==> src/rtl/dual_ram_arb_pkg.sv <==
// Shared encodings for the dual-port RAM arbiter: FSM states and requester ids.
package dual_ram_arb_pkg;

  localparam logic [1:0] ST_NORMAL      = 2'd0;
  localparam logic [1:0] ST_LOCKED      = 2'd1;
  localparam logic [1:0] ST_WAIT_UNLOCK = 2'd2;

  localparam logic ID_M0 = 1'b0;
  localparam logic ID_M1 = 1'b1;

endpackage

==> src/rtl/dual_ram_arbiter_rr_arb2.sv <==
// Two-way round-robin grant with a last-grant pointer; mask0 removes m0 from contention.
module rr_arb2
  import dual_ram_arb_pkg::*;
(
  input  logic clk,
  input  logic rst,
  input  logic req0,
  input  logic req1,
  input  logic mask0,
  output logic gnt0,
  output logic gnt1
);

  logic last;
  logic cand0;
  logic cand1;

  assign cand0 = req0 & ~mask0 & ~rst;
  assign cand1 = req1 & ~rst;

  // On contention the requester that is not the pointer wins.
  assign gnt0 = cand0 & (~cand1 | (last == ID_M1));
  assign gnt1 = cand1 & (~cand0 | (last == ID_M0));

  always_ff @(posedge clk) begin
    if (rst) begin
      last <= ID_M1;
    end else if (gnt0) begin
      last <= ID_M0;
    end else if (gnt1) begin
      last <= ID_M1;
    end
  end

endmodule

==> src/rtl/dual_ram_arbiter.sv <==
// Arbitrates m0/m1 onto one RAM write port and one registered read port, with m1 lock.
//   state          | meaning
//   ST_NORMAL      | per-port round-robin
//   ST_LOCKED      | m1 exclusive, lock_cnt bounds the hold
//   ST_WAIT_UNLOCK | lock timed out, round-robin until m1_lock drops
module dual_ram_arbiter
  import dual_ram_arb_pkg::*;
#(
  parameter int DATA_WIDTH = 32,
  parameter int ADDR_WIDTH = 12,
  parameter int LOCK_MAX   = 64
) (
  input  logic                  clk,
  input  logic                  rst,
  input  logic                  m0_req,
  input  logic                  m0_we,
  input  logic [ADDR_WIDTH-1:0] m0_addr,
  input  logic [DATA_WIDTH-1:0] m0_wdata,
  input  logic                  m1_req,
  input  logic                  m1_we,
  input  logic [ADDR_WIDTH-1:0] m1_addr,
  input  logic [DATA_WIDTH-1:0] m1_wdata,
  input  logic                  m1_lock,
  output logic                  m0_gnt,
  output logic                  m1_gnt,
  output logic                  m0_rvalid,
  output logic                  m1_rvalid,
  output logic [DATA_WIDTH-1:0] m0_rdata,
  output logic [DATA_WIDTH-1:0] m1_rdata,
  output logic                  ram_rst_n,
  output logic                  ram_w_en,
  output logic [ADDR_WIDTH-1:0] ram_w_addr,
  output logic [DATA_WIDTH-1:0] ram_w_data,
  output logic                  ram_r_en,
  output logic [ADDR_WIDTH-1:0] ram_r_addr,
  input  logic [DATA_WIDTH-1:0] ram_r_data,
  output logic                  lock_timeout
);

  localparam int CW = $clog2(LOCK_MAX + 1);
  localparam logic [CW-1:0] LOCK_CNT_LAST = CW'(LOCK_MAX - 1);

  logic [1:0]            state;
  logic [CW-1:0]         lock_cnt;
  logic                  locked;
  logic                  wg0, wg1, rg0, rg1;
  logic                  r_pend;
  logic                  rd_id;
  logic                  byp_hit;
  logic [DATA_WIDTH-1:0] byp_data;
  logic [DATA_WIDTH-1:0] rd_data;

  assign locked = (state == ST_LOCKED);

  rr_arb2 u_wr_arb (
    .clk   (clk),
    .rst   (rst),
    .req0  (m0_req & m0_we),
    .req1  (m1_req & m1_we),
    .mask0 (locked),
    .gnt0  (wg0),
    .gnt1  (wg1)
  );

  rr_arb2 u_rd_arb (
    .clk   (clk),
    .rst   (rst),
    .req0  (m0_req & ~m0_we),
    .req1  (m1_req & ~m1_we),
    .mask0 (locked),
    .gnt0  (rg0),
    .gnt1  (rg1)
  );

  assign m0_gnt     = wg0 | rg0;
  assign m1_gnt     = wg1 | rg1;
  assign ram_rst_n  = ~rst;
  assign ram_w_en   = wg0 | wg1;
  assign ram_w_addr = wg1 ? m1_addr  : m0_addr;
  assign ram_w_data = wg1 ? m1_wdata : m0_wdata;
  assign ram_r_en   = rg0 | rg1;
  assign ram_r_addr = rg1 ? m1_addr  : m0_addr;

  always_ff @(posedge clk) begin
    if (rst) begin
      state        <= ST_NORMAL;
      lock_cnt     <= '0;
      lock_timeout <= 1'b0;
    end else begin
      lock_timeout <= 1'b0;
      case (state)
        ST_NORMAL: begin
          if (m1_gnt && m1_lock) begin
            state    <= ST_LOCKED;
            lock_cnt <= '0;
          end
        end
        ST_LOCKED: begin
          lock_cnt <= lock_cnt + CW'(1);
          if (!m1_lock) begin
            state <= ST_NORMAL;
          end else if (lock_cnt == LOCK_CNT_LAST) begin
            state        <= ST_WAIT_UNLOCK;
            lock_timeout <= 1'b1;
          end
        end
        ST_WAIT_UNLOCK: begin
          if (!m1_lock) state <= ST_NORMAL;
        end
        default: state <= ST_NORMAL;
      endcase
    end
  end

  // The RAM returns old data on a same-address collision, so the write data is replayed.
  always_ff @(posedge clk) begin
    if (rst) begin
      r_pend   <= 1'b0;
      rd_id    <= ID_M0;
      byp_hit  <= 1'b0;
      byp_data <= '0;
    end else begin
      r_pend   <= ram_r_en;
      rd_id    <= rg1 ? ID_M1 : ID_M0;
      byp_hit  <= ram_w_en & ram_r_en & (ram_w_addr == ram_r_addr);
      byp_data <= ram_w_data;
    end
  end

  assign rd_data   = byp_hit ? byp_data : ram_r_data;
  assign m0_rvalid = r_pend & ~rst & (rd_id == ID_M0);
  assign m1_rvalid = r_pend & ~rst & (rd_id == ID_M1);
  assign m0_rdata  = m0_rvalid ? rd_data : '0;
  assign m1_rdata  = m1_rvalid ? rd_data : '0;

endmodule

==> config.mk <==
export PLATFORM = ihp-sg13g2
export DESIGN_NAME = dual_ram_arbiter
export DESIGN_NICKNAME = d
export VERILOG_FILES = /design/src/rtl/dual_ram_arb_pkg.sv /design/src/rtl/dual_ram_arbiter_rr_arb2.sv /design/src/rtl/dual_ram_arbiter.sv
export SDC_FILE = /design/constraint.sdc
export NUM_CORES = 1
export LEC_CHECK = 0
export BUFFER_PORTS_ARGS = -buffer_cell sg13g2_buf_2
export CAP_MARGIN = 20
export CORE_ASPECT_RATIO = 0.9
export CORE_MARGIN = 35
export CORE_UTILIZATION = 41
export DETAILED_ROUTE_END_ITERATION = 16
export GPL_TIMING_DRIVEN = 0
export PLACE_DENSITY = 0.78
export SLEW_MARGIN = 30
export SYNTH_ARGS = -nofsm -noshare
export SYNTH_HDL_FRONTEND = slang
export SYNTH_SLANG_ARGS = --single-unit
==> constraint.sdc <==
create_clock -name clk -period 1.3 [get_ports clk]
set_input_delay 0.26 -clock clk [delete_from_list [all_inputs] [get_ports clk]]
set_output_delay 0.26 -clock clk [all_outputs]
set_load 0.01 [all_outputs]
### After elaboration in Yosys (flattened, before gate mapping)

Index checks and enable logic that the tools add are counted.
Widths: inputs -> output; s select.

| operators by class | value |
|---|---|
| $add $sub $neg | 1 |
| multiply operators | 0 |
| divide/modulo/power cells | 0 |
| $lt $le $gt $ge | 0 |
| equal/unequal tests | 7 |
| shifts and indexed selects | 0 |
| mux-type cells | 19 |
| bitwise operators | 39 |
| reduce and logical (&&, ||, !) cells | 8 |

Operator list:

| cell | number |
|---|---|
| $mux 32 | 4 |
| $mux 12 | 2 |
| $and 1x1->1 | 19 |
| $pmux 7 s2 | 1 |
| $eq 12x12->1 | 1 |
| $not 1->1 | 12 |
| $mux 2 | 4 |
| $or 1x1->1 | 8 |
| $add 7x1->7 const B | 1 |
| $eq 7x6->1 const B | 1 |
| $mux 7 | 1 |
| $mux 1 | 6 |
| $pmux 2 s3 | 1 |
| $reduce_bool 2->1 | 3 |
| $ne 2x2->1 const B | 2 |
| $ne 3x3->1 const B | 1 |
| $reduce_and 3->1 | 1 |
| $reduce_or 3->1 | 1 |
| $eq 2x1->1 const B | 1 |
| $eq 2x2->1 const B | 1 |
| $logic_not 2->1 | 1 |
| $reduce_and 2->1 | 1 |
| $logic_and 1x1->1 | 1 |

| word-level totals | value |
|---|---|
| bits in registers | 47 |
| bits in latches | 0 |
| RAM bits | 0 |
| memory bits (read-only) | 0 |
| input port bits | 127 |
| logic and storage cells | 83 |
| memories kept | 0 |

### Longest topological paths before layout

Gate-level depths: netlist (run 1).

| logic depth | value |
|---|---|
| word-level depth | 11 |
| mapped depth | 9 |
| depth with buffers taken out | 5 |

### Cells and area by module

Synthesis (run 1) repeated with hierarchy kept, for this count alone.

| unflattened totals | value |
|---|---|
| cells, all modules | 365 |
| area, all modules | 6092.8 um^2 |

By module, submodules not included:

| module | instances | cells each | area an instance (um^2) | sequential area each (um^2) |
|---|---|---|---|---|
| dual_ram_arbiter | 1 | 343 | 5791.6 | 2204.5 |
| rr_arb2 | 2 | 11 | 150.6 | 49.0 |

### Worst setup path after synthesis (run 1)

Ideal clock, no wire load.

| timing | value |
|---|---|
| path kind | input to output |
| start point | in rst |
| end point | out ram_w_addr[10] |
| data arrival time | 1.153 ns |
| slack | -0.113 ns |
| cell stages on the path | 8 |
| buffers on the path | 4 |
| path through | buf_8 > nand2b_2 > or3_2 > nand3_1 > buf_8 > buf_8 > buf_8 > mux2_1 |

| between the ends | value |
|---|---|
| longest elaborated chain between the ends | 6 |
| elaborated cells between the ends (all ways) | 7 |
| those cells by class | mux: 1; bitwise: 6 |

RTL lines:

| element | line | text |
|---|---|---|
| from (decl) | dual_ram_arbiter.sv:14 | `input logic rst,` |
| $not 1->1 (*) | dual_ram_arbiter_rr_arb2.sv:18, dual_ram_arbiter_rr_arb2.sv:19 |  |
| $and 1x1->1 | dual_ram_arbiter_rr_arb2.sv:18 | `assign cand0 = req0 & ~mask0 & ~rst;` |
| $not 1->1 | dual_ram_arbiter_rr_arb2.sv:23 | `assign gnt1 = cand1 & (~cand0 \| (last == ID_M0));` |
| $or 1x1->1 | dual_ram_arbiter_rr_arb2.sv:23 |  |
| $and 1x1->1 (*) | dual_ram_arbiter_rr_arb2.sv:23 |  |
| $mux 12 (*) | dual_ram_arbiter.sv:79 | `assign ram_w_addr = wg1 ? m1_addr : m0_addr;` |
| to (decl) | dual_ram_arbiter.sv:32 | `output logic [ADDR_WIDTH-1:0] ram_w_addr,` |

Every way passes the cells marked *; elsewhere a longest branch is shown, timed or not.

### Worst setup path after layout (run 1)

| timing | value |
|---|---|
| start point | in rst |
| end point | out ram_w_data[23] |

| between the ends | value |
|---|---|
| longest elaborated chain between the ends | 6 |
| elaborated cells between the ends (all ways) | 7 |
| those cells by class | mux: 1; bitwise: 6 |

RTL lines:

| element | line | text |
|---|---|---|
| $not 1->1 (*) | dual_ram_arbiter_rr_arb2.sv:18, dual_ram_arbiter_rr_arb2.sv:19 |  |
| $and 1x1->1 | dual_ram_arbiter_rr_arb2.sv:18 |  |
| $not 1->1 | dual_ram_arbiter_rr_arb2.sv:23 |  |
| $or 1x1->1 | dual_ram_arbiter_rr_arb2.sv:23 |  |
| $and 1x1->1 (*) | dual_ram_arbiter_rr_arb2.sv:23 |  |
| $mux 32 (*) | dual_ram_arbiter.sv:80 | `assign ram_w_data = wg1 ? m1_wdata : m0_wdata;` |
| to (decl) | dual_ram_arbiter.sv:33 | `output logic [DATA_WIDTH-1:0] ram_w_data,` |

Marks and branches as above.

==> results.sh, run 1 <==
export IMPL_p_leak_nw=365
export IMPL_drc_errors=0
export IMPL_finalPower_mw=3.50
export IMPL_vias=4098
export IMPL_die_w_um=202
export IMPL_drive_gt1_frac=0.456
export IMPL_gr_total_overflow=0
export IMPL_grt_util_metal2=0.207
export IMPL_dieArea_um2=38000
export IMPL_synthDistinctLibCells=36
export IMPL_drt_wl_total_mm=26.3
export IMPL_fin_ws_ns=-0.379
export IMPL_fin_worst_skew_ns=0.00596
export IMPL_final_antenna_net_count=0
export IMPL_ys_warn_count=1
export IMPL_timing_final_crit_share=1.29
export IMPL_n_antenna_cell=0
export IMPL_seq_area_frac_synth=0.360
export IMPL_route_metal4_wl_um=735
export IMPL_critPathCapture="ram_w_data[23]"
export IMPL_reg2reg_depth=11
export IMPL_areaGrowthSynthToFinish_pct=68.7
export IMPL_yosys_area_top_type="dfrbpq_1"
export IMPL_yosys_top_cells_area="dfrbpq_1 36%, mux2_1 22%, and2_1 9.6%"
export IMPL_antenna_found_initial=0
export IMPL_clockBufferDepth=2
export IMPL_grt_usage=0.0869
export IMPL_r2r_end="byp_data[13]$_SDFF_PP0_"
export IMPL_fmaxAchievable_mhz=595
export IMPL_criticalPathCategory="primary input to output pin"
export IMPL_dr_wl_metal3_mm=12.2
export IMPL_violations="negative setup slack"
export IMPL_powerDensity_nw_per_um2=325
export IMPL_post_route_util=0.723
export IMPL_synth_main_ff_cell="dfrbpq_1"
export IMPL_status="finished with violations"
export IMPL_worstHoldPathCells=3
export IMPL_syn_area_um2=6390
export IMPL_grt_util_metal3=0.146
export IMPL_io_pins=255
export IMPL_arrival_ns=1.42
export IMPL_grt_most_used_layer="Metal2"
export IMPL_grt_first_pass_wirelength_mm=36.0
export IMPL_hold_class="primary input to flip-flop"
export IMPL_nets=904
export IMPL_critPathCaptureType="output pin"
export IMPL_place_ws_ns=-0.936
export IMPL_clk_latency_ns=0.22
export IMPL_timing_critical_path_from="rst"
export IMPL_tightest_slew_ns=0.271
export IMPL_syn_inst=388
export IMPL_synthMostInstantiatedCell="mux2_1"
export IMPL_synth_area_per_cell_um2=16.5
export IMPL_yosysTopAreaCellShare=0.360
export IMPL_relSlewSlack=0.892
export IMPL_reg2reg_from="state[0]$_SDFFE_PP0P_"
export IMPL_synth_seq_cells=47
export IMPL_netlist_top_cells_count="77 x mux2_1, 68 x and2_1, 47 x dfrbpq_1"
export IMPL_die_height_um=188
export IMPL_cts_root_buf="buf_4"
export IMPL_reg2reg_setup_slack_ns=-0.09
export IMPL_first_pass_iters=5
export IMPL_cts_tree="built"
export IMPL_grt_pass1_vias=4210
export IMPL_wl_per_cell_um=33.8
export IMPL_tap_cell_count=0
export IMPL_multi_input_area_um2=3660
export IMPL_numPortBuffers=252
export IMPL_drv_fanout=0
export IMPL_drt_iter0_markers=209
export IMPL_wl_metal2_mm=13.3
export IMPL_rsz0062_at_grt="true"
export IMPL_worst_endpoint_required_ns=1.04
export IMPL_htreeDepth=3
export IMPL_drv_slew=0
export IMPL_cp_start_kind="primary input"
export IMPL_cts_sinks=47
export IMPL_min_period_ns=1.68
export IMPL_initial_utilization=0.429
export IMPL_core_um2=14900
export IMPL_setup_viol=113
export IMPL_hold_viol=0
export IMPL_viasPerCell=5.28
export IMPL_fillers=670
export IMPL_maxCapViolCount=0
export IMPL_grt_start_max_net_pins=9
export IMPL_clkTransAtPathRegs_ns=0.04
export IMPL_place_hpwl_mm=21.7
export IMPL_ir_drop_uv=3420
export IMPL_rows=30
export IMPL_cts_buffers=9
export IMPL_place_congestion=0.642
export IMPL_seq_area_um2=2310
export IMPL_critPathMaxFanout=8
export IMPL_metal4_usage=0.000339
==> worst min path at each step <==
stage	startpoint	end	slack, ns
after floorplan	lock_cnt[6]$_SDFFE_PP0P_	lock_timeout$_SDFF_PP0_	0.26
after global placement	lock_cnt[6]$_SDFFE_PP0P_	lock_timeout$_SDFF_PP0_	0.28
after detailed placement	lock_cnt[6]$_SDFFE_PP0P_	lock_timeout$_SDFF_PP0_	0.30
after CTS	m1_lock	state[1]$_SDFFE_PP0P_	0.24
after global routing	m1_lock	state[1]$_SDFFE_PP0P_	0.24
final	m1_lock	state[1]$_SDFFE_PP0P_	0.25
==> layout make-up <==
| type | count | share of cell area |
|---|---|---|
| Tie cell | 47 | 0.0316 |
| Clock buffer | 9 | 0.0121 |
| Clock inverter | 1 | 0.000505 |
| Sequential cell | 47 | 0.214 |
| Buffer | 25 | 0.0464 |
| Timing Repair Buffer | 335 | 0.348 |
| Inverter | 14 | 0.00824 |
| Multi-Input combinational cell | 298 | 0.339 |
==> sequential cells by signal, indices dropped and copies added (netlist names) <==
register       cells
u_wr_arb.last      1
byp_data          32
state              2
lock_timeout       1
lock_cnt           7
r_pend             1
rd_id              1
byp_hit            1
u_rd_arb.last      1
==> per-layer routing <==
layer   vias to the layer above  share of wire
Metal1                     2073              -
Metal2                     1910           0.51
Metal3                      115           0.46
Metal4                        0          0.028
Metal5                        -              0
==> layout by cell type, fill, tap and decap left out, types with 2 or more instances in the layout <==
| cell | instances |
|---|---|
| buf_8 | 24 |
| nor4_2 | 3 |
| tiehi | 47 |
| dfrbpq_1 | 43 |
| nand3_1 | 7 |
| mux2_2 | 11 |
| nor2b_1 | 38 |
| nor3_1 | 13 |
| nor2b_2 | 2 |
| a21oi_1 | 5 |
| and2_1 | 68 |
| buf_4 | 15 |
| nor3_2 | 2 |
| inv_1 | 14 |
| buf_2 | 264 |
| nand4_1 | 3 |
| mux2_1 | 76 |
| o21ai_1 | 21 |
| buf_16 | 19 |
| nand2b_1 | 7 |
| nand2_2 | 6 |
| nor4_1 | 4 |
| dfrbpq_2 | 4 |
| or3_1 | 2 |
| xor2_1 | 3 |
| or2_1 | 3 |
| xnor2_1 | 4 |
| a21o_1 | 2 |
| buf_1 | 47 |
| nand2_1 | 10 |
==> logic make-up after synthesis <==
group	share of synthesized area
and+or+nand+nor	0.257
muxes	0.250
DFF	0.360
buffers and inverters	0.0715
AOI/OAI and AO/OA	0.0448
xor gates and xnor gates	0.0159
other	0.00114
==> what timing repair did <==
| action | in CTS | in global routing |
|---|---|---|
| pin swaps | 10 | 5 |
| resized for setup | 100 | 33 |
| hold buffers | 0 | 0 |
| setup buffers | 51 | 23 |
| endpoints found under the setup margin | 154 | 156 |
==> critical path, stage by stage <==
cell      delay (ns)
buf_16          0.06
nand2b_2        0.17
or3_2           0.22
nand3_1         0.07
buf_8           0.10
buf_16          0.07
buf_16          0.07
buf_16          0.07
buf_16          0.07
mux2_2          0.19
buf_8           0.09
==> through the flow <==
step | instance area, um^2 | hold slack (ns) | TNS (ns) | cells
finish | 10800 | 0.251 | -22.90 | 776
floorplan | 6840 | 0.265 | -1.58 | 434
global placement | 9130 | 0.284 | -13.73 | 686
detailed placement | 9290 | 0.295 | -50.88 | 708
global route | 10800 | 0.243 | -36.43 | 776
CTS | 10600 | 0.238 | -25.04 | 767
==> where the power goes <==
part           switching (mW)  internal [mW]
Clock                   0.310          0.257
Sequential             0.0141           2.01
Combinational           0.374          0.534
Total                   0.698           2.81
Power figures use the tool's default switching activity.
==> inputs of run 2 (changes only) <==
CORE_UTILIZATION = 40   (was 41)
PLACE_DENSITY = 0.77   (was 0.78)
SKIP_LAST_GASP = 1   (was not set)
SYNTH_HIERARCHICAL = 1   (was not set)
==> results.sh, run 2 <==
export IMPL_status="finished with violations"
export IMPL_violations="negative setup slack"
export IMPL_synth_area_per_cell_um2=16.7
export IMPL_syn_inst=365
export IMPL_hold_class="primary input to flip-flop"
export IMPL_cp_start_kind="flip-flop"
export IMPL_grt_start_max_net_pins=9
export IMPL_io_pins=255
export IMPL_rows=30
export IMPL_reg_top3="byp_data x32, lock_cnt x7, state x2"
export IMPL_worst_endpoint_required_ns=1.04
export IMPL_rsz0062_at_grt="true"
export IMPL_hold_buffers=0
export IMPL_reg2reg_setup_slack_ns=-0.31
export IMPL_wl_metal2_mm=15.0
export IMPL_powerDensity_nw_per_um2=310
export IMPL_worst_hold_path_endpoint="u_wr_arb/last$_SDFFE_PP1P_"
export IMPL_wl_per_cell_um=33.4
export IMPL_tns_ns=-25.05
export IMPL_layout_common_cells="262 x buf_2, 93 x buf_1, 87 x mux2_1, 70 x and2_1, 47 x tiehi"
export IMPL_top_register="byp_data"
export IMPL_min_from="rst"
export IMPL_critPathCaptureType="output pin"
export IMPL_fin_ws_ns=-0.371
export IMPL_setup_viol=149
export IMPL_p_leak_nw=335
export IMPL_min_period_ns=1.67
export IMPL_finalNonFillerCells=810
export IMPL_drv_slew=0
export IMPL_criticalPathCategory="flip-flop to output pin"
export IMPL_whs_ns=0.222
export IMPL_synth_seq_cells=47
export IMPL_core_um2=14700
export IMPL_place_hpwl_mm=20.8
export IMPL_gr_total_overflow=0
export IMPL_relSlewSlack=0.919
export IMPL_r2r_end="u_wr_arb/last$_SDFFE_PP1P_"
export IMPL_maxCapViolCount=0
export IMPL_critPathMaxFanout=8
export IMPL_drv_fanout=0
export IMPL_dieArea_um2=37400
export IMPL_cts_tree="built"
export IMPL_drt_iter0_markers=211
export IMPL_worstHoldPathCells=3
export IMPL_die_w_um=200
export IMPL_ys_warn_count=5
export IMPL_final_antenna_net_count=0
export IMPL_cts_sinks=47
export IMPL_arrival_ns=1.41
export IMPL_timing_final_crit_share=1.29
export IMPL_grt_usage=0.0861
export IMPL_synth_main_ff_cell="dfrbpq_1"
export IMPL_cts_root_buf="buf_4"
export IMPL_clk_latency_ns=0.24
export IMPL_worstPathCellList="inv_4 -> nor2_2 -> nor2b_2 -> a21oi_2 -> buf_2 -> buf_8 -> buf_16 -> buf_2 -> buf_16 -> buf_16 -> mux2_1 -> buf_2"
export IMPL_numPortBuffers=254
export IMPL_synth_compound_area_frac=0.0280
export IMPL_fmaxAchievable_mhz=599
export IMPL_antenna_found_initial=0
export IMPL_dr_wl_metal3_mm=11.5
export IMPL_syn_area_um2=6090
export IMPL_synthXorXnorAreaFrac=0.0286
export IMPL_largest_register_ff_count=32
export IMPL_hold_viol=0
export IMPL_clockBufferDepth=2
export IMPL_seq_area_frac_synth=0.378
export IMPL_drt_wl_total_mm=27.0
export IMPL_yosysTopAreaCellShare=0.378
export IMPL_cts_buffers=9
export IMPL_nets=932
export IMPL_tightest_slew_ns=0.202
export IMPL_route_metal4_wl_um=492
export IMPL_vias=4192
export IMPL_die_height_um=187
export IMPL_slowest_stage="dfrbpq_2"
export IMPL_final_common_cell="buf_2"
export IMPL_muxShareOfSynthArea=0.262
export IMPL_n_antenna_cell=0
export IMPL_critPathBufInv=8
export IMPL_synthMostInstantiatedCell="mux2_1"
export IMPL_first_pass_iters=4
export IMPL_place_congestion=0.652
export IMPL_netlist_top_cells_count="88 x mux2_1, 71 x and2_1, 47 x dfrbpq_1"
export IMPL_finalPower_mw=3.57
export IMPL_drive_gt1_frac=0.464
export IMPL_grt_first_pass_wirelength_mm=34.1
export IMPL_grt_pass1_vias=4128
export IMPL_yosys_area_top_type="dfrbpq_1"
export IMPL_synthDistinctLibCells=29
export IMPL_reg2reg_depth=21
export IMPL_drc_errors=0
export IMPL_viasPerCell=5.18
export IMPL_fin_worst_skew_ns=0.00999
export IMPL_yosys_top_cells_area="dfrbpq_1 38%, mux2_1 26%, and2_1 11%"
export IMPL_ir_drop_uv=5450
export IMPL_clkTransAtPathRegs_ns=0.05
export IMPL_yosys_area_share_simple=0.248
export IMPL_tap_cell_count=0
export IMPL_max_stage_delay_ns=0.20
export IMPL_reg2reg_from="state[0]$_SDFFE_PP0P_"
export IMPL_critical_path_top_delay_family="buffers and inverters"
export IMPL_htreeDepth=3
export IMPL_initial_utilization=0.415
export IMPL_synth_comb_area_leader="multiplexers"
export IMPL_areaGrowthSynthToFinish_pct=89.2
export IMPL_dpl_cell_count=684
[run 2: tightest hold or removal path, stage by stage]
cell,delay [ns]
buf_8,0.05
nor3_1,0.04
a21oi_2,0.04
[run 2: cell families after synthesis]
kind of cell,after synthesis
muxes,88
DFF,47
xor gates and xnor gates,12
buffers and inverters,35
other,3
and+or+nand+nor,163
AOI/OAI and AO/OA,17
[run 2: worst max path at each step]
stage,startpoint,to,slack (ns),cells past startpoint
floorplan,state[1]$_SDFFE_PP0P_,ram_w_addr[10],0.008,9
global placement,m0_we,ram_w_data[12],-0.20,9
detailed placement,rst,ram_w_addr[5],-1.20,13
CTS,state[1]$_SDFFE_PP0P_,ram_w_addr[5],-0.39,13
global route,state[0]$_SDFFE_PP0P_,ram_w_data[22],-0.45,12
finish,state[0]$_SDFFE_PP0P_,ram_w_data[22],-0.37,12
[run 2: cell type report]
type	count	area [um^2]
plain buffers	20	575
clock buffers	15	174
flip-flops and latches	47	2310
tie cells	47	341
inverters	10	78.0
repair buffers	390	4480
multi-input cells	280	3570
fillers	579	3170
clock inverters	1	5.44
[run 2: repair_timing]
item / CTS / global route
resized for setup: 111 / 79
hold endpoints to repair: 0 / 0
setup endpoints to repair: 166 / 166
setup buffers: 91 / 33
pin swaps: 12 / 10
[run 2: power breakdown]
group / total (mW) / switching, mW / internal [mW]
sequential: 2.03 / 0.0176 / 2.01
clock: 0.657 / 0.348 / 0.309
combinational: 0.885 / 0.353 / 0.532
[run 2: per-layer routing]
layer / vias up / track usage / share of wire
Metal2: 1984 / 0.214 / 0.55
Metal3: 112 / 0.138 / 0.43
Metal5: - / 0 / 0
Metal1: 2096 / - / -
Metal4: 0 / 0.000358 / 0.018
[run 2: through the flow]
step	util	instance area, um^2	setup slack, ns
after floorplan	-	6500	0.00833
after global routing	0.785	11500	-0.454
final	0.785	11500	-0.371
after detailed placement	0.609	8950	-1.20
after CTS	0.731	10700	-0.388
after global placement	0.599	8800	-0.205
==> inputs of run 3 (changes only) <==
ABC_AREA = 1   (was not set)
CORE_UTILIZATION = 42   (was 40)
PLACE_DENSITY = 0.78   (was 0.77)
==> results.sh, run 3 <==
export IMPL_maxCapViolCount=0
export IMPL_multi_input_area_um2=4460
export IMPL_powerDensity_nw_per_um2=282
export IMPL_drive_gt1_frac=0.551
export IMPL_fin_worst_skew_ns=0.00549
export IMPL_initial_utilization=0.432
export IMPL_ir_drop_uv=6770
export IMPL_netlist_top_cells_count="198 x nor2_1, 111 x nand2_1, 49 x inv_1"
export IMPL_numPortBuffers=254
export IMPL_layout_common_cells="240 x buf_2, 120 x nor2_2, 81 x nor2_1, 81 x buf_1, 63 x nand2_1"
export IMPL_rows=31
export IMPL_die_w_um=203
export IMPL_max_stage_delay_ns=0.20
export IMPL_grt_pass1_vias=5216
export IMPL_antenna_found_initial=0
export IMPL_hold_buffers=0
export IMPL_critPathCaptureType="output pin"
export IMPL_critPathMaxFanout=8
export IMPL_seq_area_frac_synth=0.342
export IMPL_cp_start_kind="flip-flop"
export IMPL_synthDistinctLibCells=28
export IMPL_slowest_stage="dfrbpq_2"
export IMPL_htreeDepth=3
export IMPL_drv_fanout=0
export IMPL_timing_final_crit_share=1.38
export IMPL_dieArea_um2=38700
export IMPL_final_common_cell="buf_2"
export IMPL_status="finished with violations"
export IMPL_nets=1175
export IMPL_criticalPathCategory="flip-flop to output pin"
export IMPL_p_leak_nw=313
export IMPL_share_comb_of_total_power=0.307
export IMPL_drt_iter0_markers=676
export IMPL_grt_first_pass_wirelength_mm=41.7
export IMPL_violations="negative setup slack"
export IMPL_cts_sinks=47
export IMPL_syn_inst=601
export IMPL_fmaxAchievable_mhz=557
export IMPL_clockBufferDepth=2
export IMPL_synth_seq_cells=47
export IMPL_grt_usage=0.0982
export IMPL_largest_register_ff_count=32
export IMPL_drv_slew=0
export IMPL_yosys_top_cells_area="dfrbpq_1 34%, nor2_1 21%, nand2_1 12%"
export IMPL_io_pins=255
export IMPL_final_area_um2=13600
export IMPL_cts_buffers=9
export IMPL_yosys_area_top_type="dfrbpq_1"
export IMPL_dpl_instance_area_um2=9790
export IMPL_p_int_mw=2.88
export IMPL_viasPerCell=6.06
export IMPL_tightest_slew_ns=0.268
export IMPL_fillers=422
export IMPL_synth_area_per_cell_um2=11.2
export IMPL_grt_start_max_net_pins=11
export IMPL_min_period_ns=1.80
export IMPL_relSlewSlack=0.893
export IMPL_first_pass_iters=5
export IMPL_areaGrowthSynthToFinish_pct=103
export IMPL_rsz0062_at_grt="true"
export IMPL_place_congestion=0.643
export IMPL_worst_endpoint_required_ns=1.04
export IMPL_final_antenna_net_count=0
export IMPL_cts_root_buf="buf_4"
export IMPL_core_um2=15600
export IMPL_p_sw_frac=0.250
export IMPL_tns_ns=-33.21
export IMPL_worstPathCellList="inv_2 -> nor2_2 -> inv_4 -> nand2_2 -> nor2b_2 -> nor2b_2 -> buf_16 -> buf_8 -> buf_16 -> buf_16 -> buf_8 -> buf_8 -> nor2_1 -> nor2_2 -> buf_2"
export IMPL_cts_tree="built"
export IMPL_synthMostInstantiatedCell="nor2_1"
export IMPL_die_height_um=190
export IMPL_hold_class="primary input to flip-flop"
export IMPL_p_sw_mw=0.959
export IMPL_clkTransAtPathRegs_ns=0.05
export IMPL_seq_area_um2=2310
export IMPL_gr_total_overflow=0
export IMPL_power_frac_seq=0.530
export IMPL_yosysTopAreaCellShare=0.342
export IMPL_synth_main_ff_cell="dfrbpq_1"
export IMPL_tap_cell_count=0
export IMPL_arrival_ns=1.54
export IMPL_ys_warn_count=5
export IMPL_pwr_share_clk=0.163
export IMPL_critPathBufInv=9
export IMPL_fin_ws_ns=-0.497
export IMPL_vias=6350
export IMPL_drt_wl_total_mm=38.8
export IMPL_drc_errors=0
export IMPL_reg_top3="byp_data x32, lock_cnt x7, state x2"
export IMPL_n_antenna_cell=0
export IMPL_syn_area_um2=6730
export IMPL_clk_latency_ns=0.24
export IMPL_top_register="byp_data"
export IMPL_critical_path_top_delay_family="buffers and inverters"
export IMPL_hold_viol=0
export IMPL_place_hpwl_mm=23.6
export IMPL_setup_viol=160
export IMPL_wl_per_cell_um=37.0
[run 3: changes by cell type in the layout (fill, tap and decap cells not counted), sizes merged, moves of 32 or more]
cell | before | now
and2 | 71 | 1
inv | 11 | 59
mux2 | 88 | 0
nand2 | 6 | 121
nor2 | 8 | 201
nor2b | 43 | 8
nor3 | 6 | 38
o21ai | 7 | 40
[run 3: metal layers]
layer   vias to the layer above  wire [um]  global-route usage  part of all wire
Metal1                     2725          -                   -                 -
Metal2                     3044      18300               0.245              0.47
Metal3                      579      15300               0.152              0.39
Metal4                        2       5180             0.00651              0.13
Metal5                        -         14                   0           0.00036
[run 3: tightest hold or removal path: cells and delay by family]
kind | cells | cell delay (ns)
buffers and inverters | 1 | 0.06
AND/OR/NAND/NOR | 2 | 0.11
[run 3: path summary, 6_finish.rpt]
kind,startpoint,endpoint,slack [ns],cells past startpoint
hold reg to reg,lock_cnt[2]$_SDFFE_PP0P_,lock_cnt[2]$_SDFFE_PP0P_,0.30,2
setup reg to reg,state[0]$_SDFFE_PP0P_,byp_hit$_SDFF_PP0_,-0.47,20
hold / removal,m1_wdata[0],byp_data[0]$_SDFF_PP0_,0.22,3
setup / recovery,state[0]$_SDFFE_PP0P_,ram_w_data[12],-0.50,15
[run 3: cell type report]
| cell class | count | share of cell area |
|---|---|---|
| Timing Repair Buffer | 395 | 0.373 |
| Multi-Input combinational cell | 463 | 0.327 |
| Sequential cell | 47 | 0.169 |
| Buffer | 27 | 0.0658 |
| Inverter | 58 | 0.0297 |
| Tie cell | 47 | 0.0250 |
| Clock buffer | 9 | 0.00958 |
| Clock inverter | 1 | 0.000399 |
[run 3: power by group through the flow]
stage	Sequential, mW	Combinational [mW]	Clock (mW)
2_1_floorplan	2.05	0.377	0
3_3_place_gp	2.06	0.697	0
3_5_place_dp	2.06	0.732	0
4_1_cts	2.03	0.962	0.586
5_1_grt	2.04	1.24	0.666
6_report	2.04	1.18	0.625
[run 3: logic make-up (layout without fill, tap and decap cells)]
family | Yosys count | count (layout) | share of synthesized area
xor gates and xnor gates | 3 | 3 | 0.00647
other | 3 | 47 | 0.00323
and+or+nand+nor | 409 | 409 | 0.474
DFF | 47 | 47 | 0.342
buffers and inverters | 88 | 490 | 0.105
AOI/OAI and AO/OA | 51 | 51 | 0.0695
[run 3: stage by stage]
stage | power (mW) | hold WS (ns) | util | std cells | setup WS (ns)
after floorplan | 2.43 | 0.266 | - | 645 | 0.00245
after global placement | 2.75 | 0.278 | 0.616 | 899 | -0.270
after CTS | 3.58 | 0.213 | 0.765 | 1016 | -0.427
after global routing | 3.94 | 0.198 | 0.876 | 1047 | -0.602
final | 3.84 | 0.224 | 0.876 | 1047 | -0.497
after detailed placement | 2.79 | 0.280 | 0.628 | 926 | -0.923
[run 3: timing repair]
action | 4_1_cts | 5_1_grt
gates cloned | 0 | 0
pin swaps | 37 | 67
resized for setup | 196 | 191
setup endpoints to repair | 168 | 155
setup buffers | 94 | 49
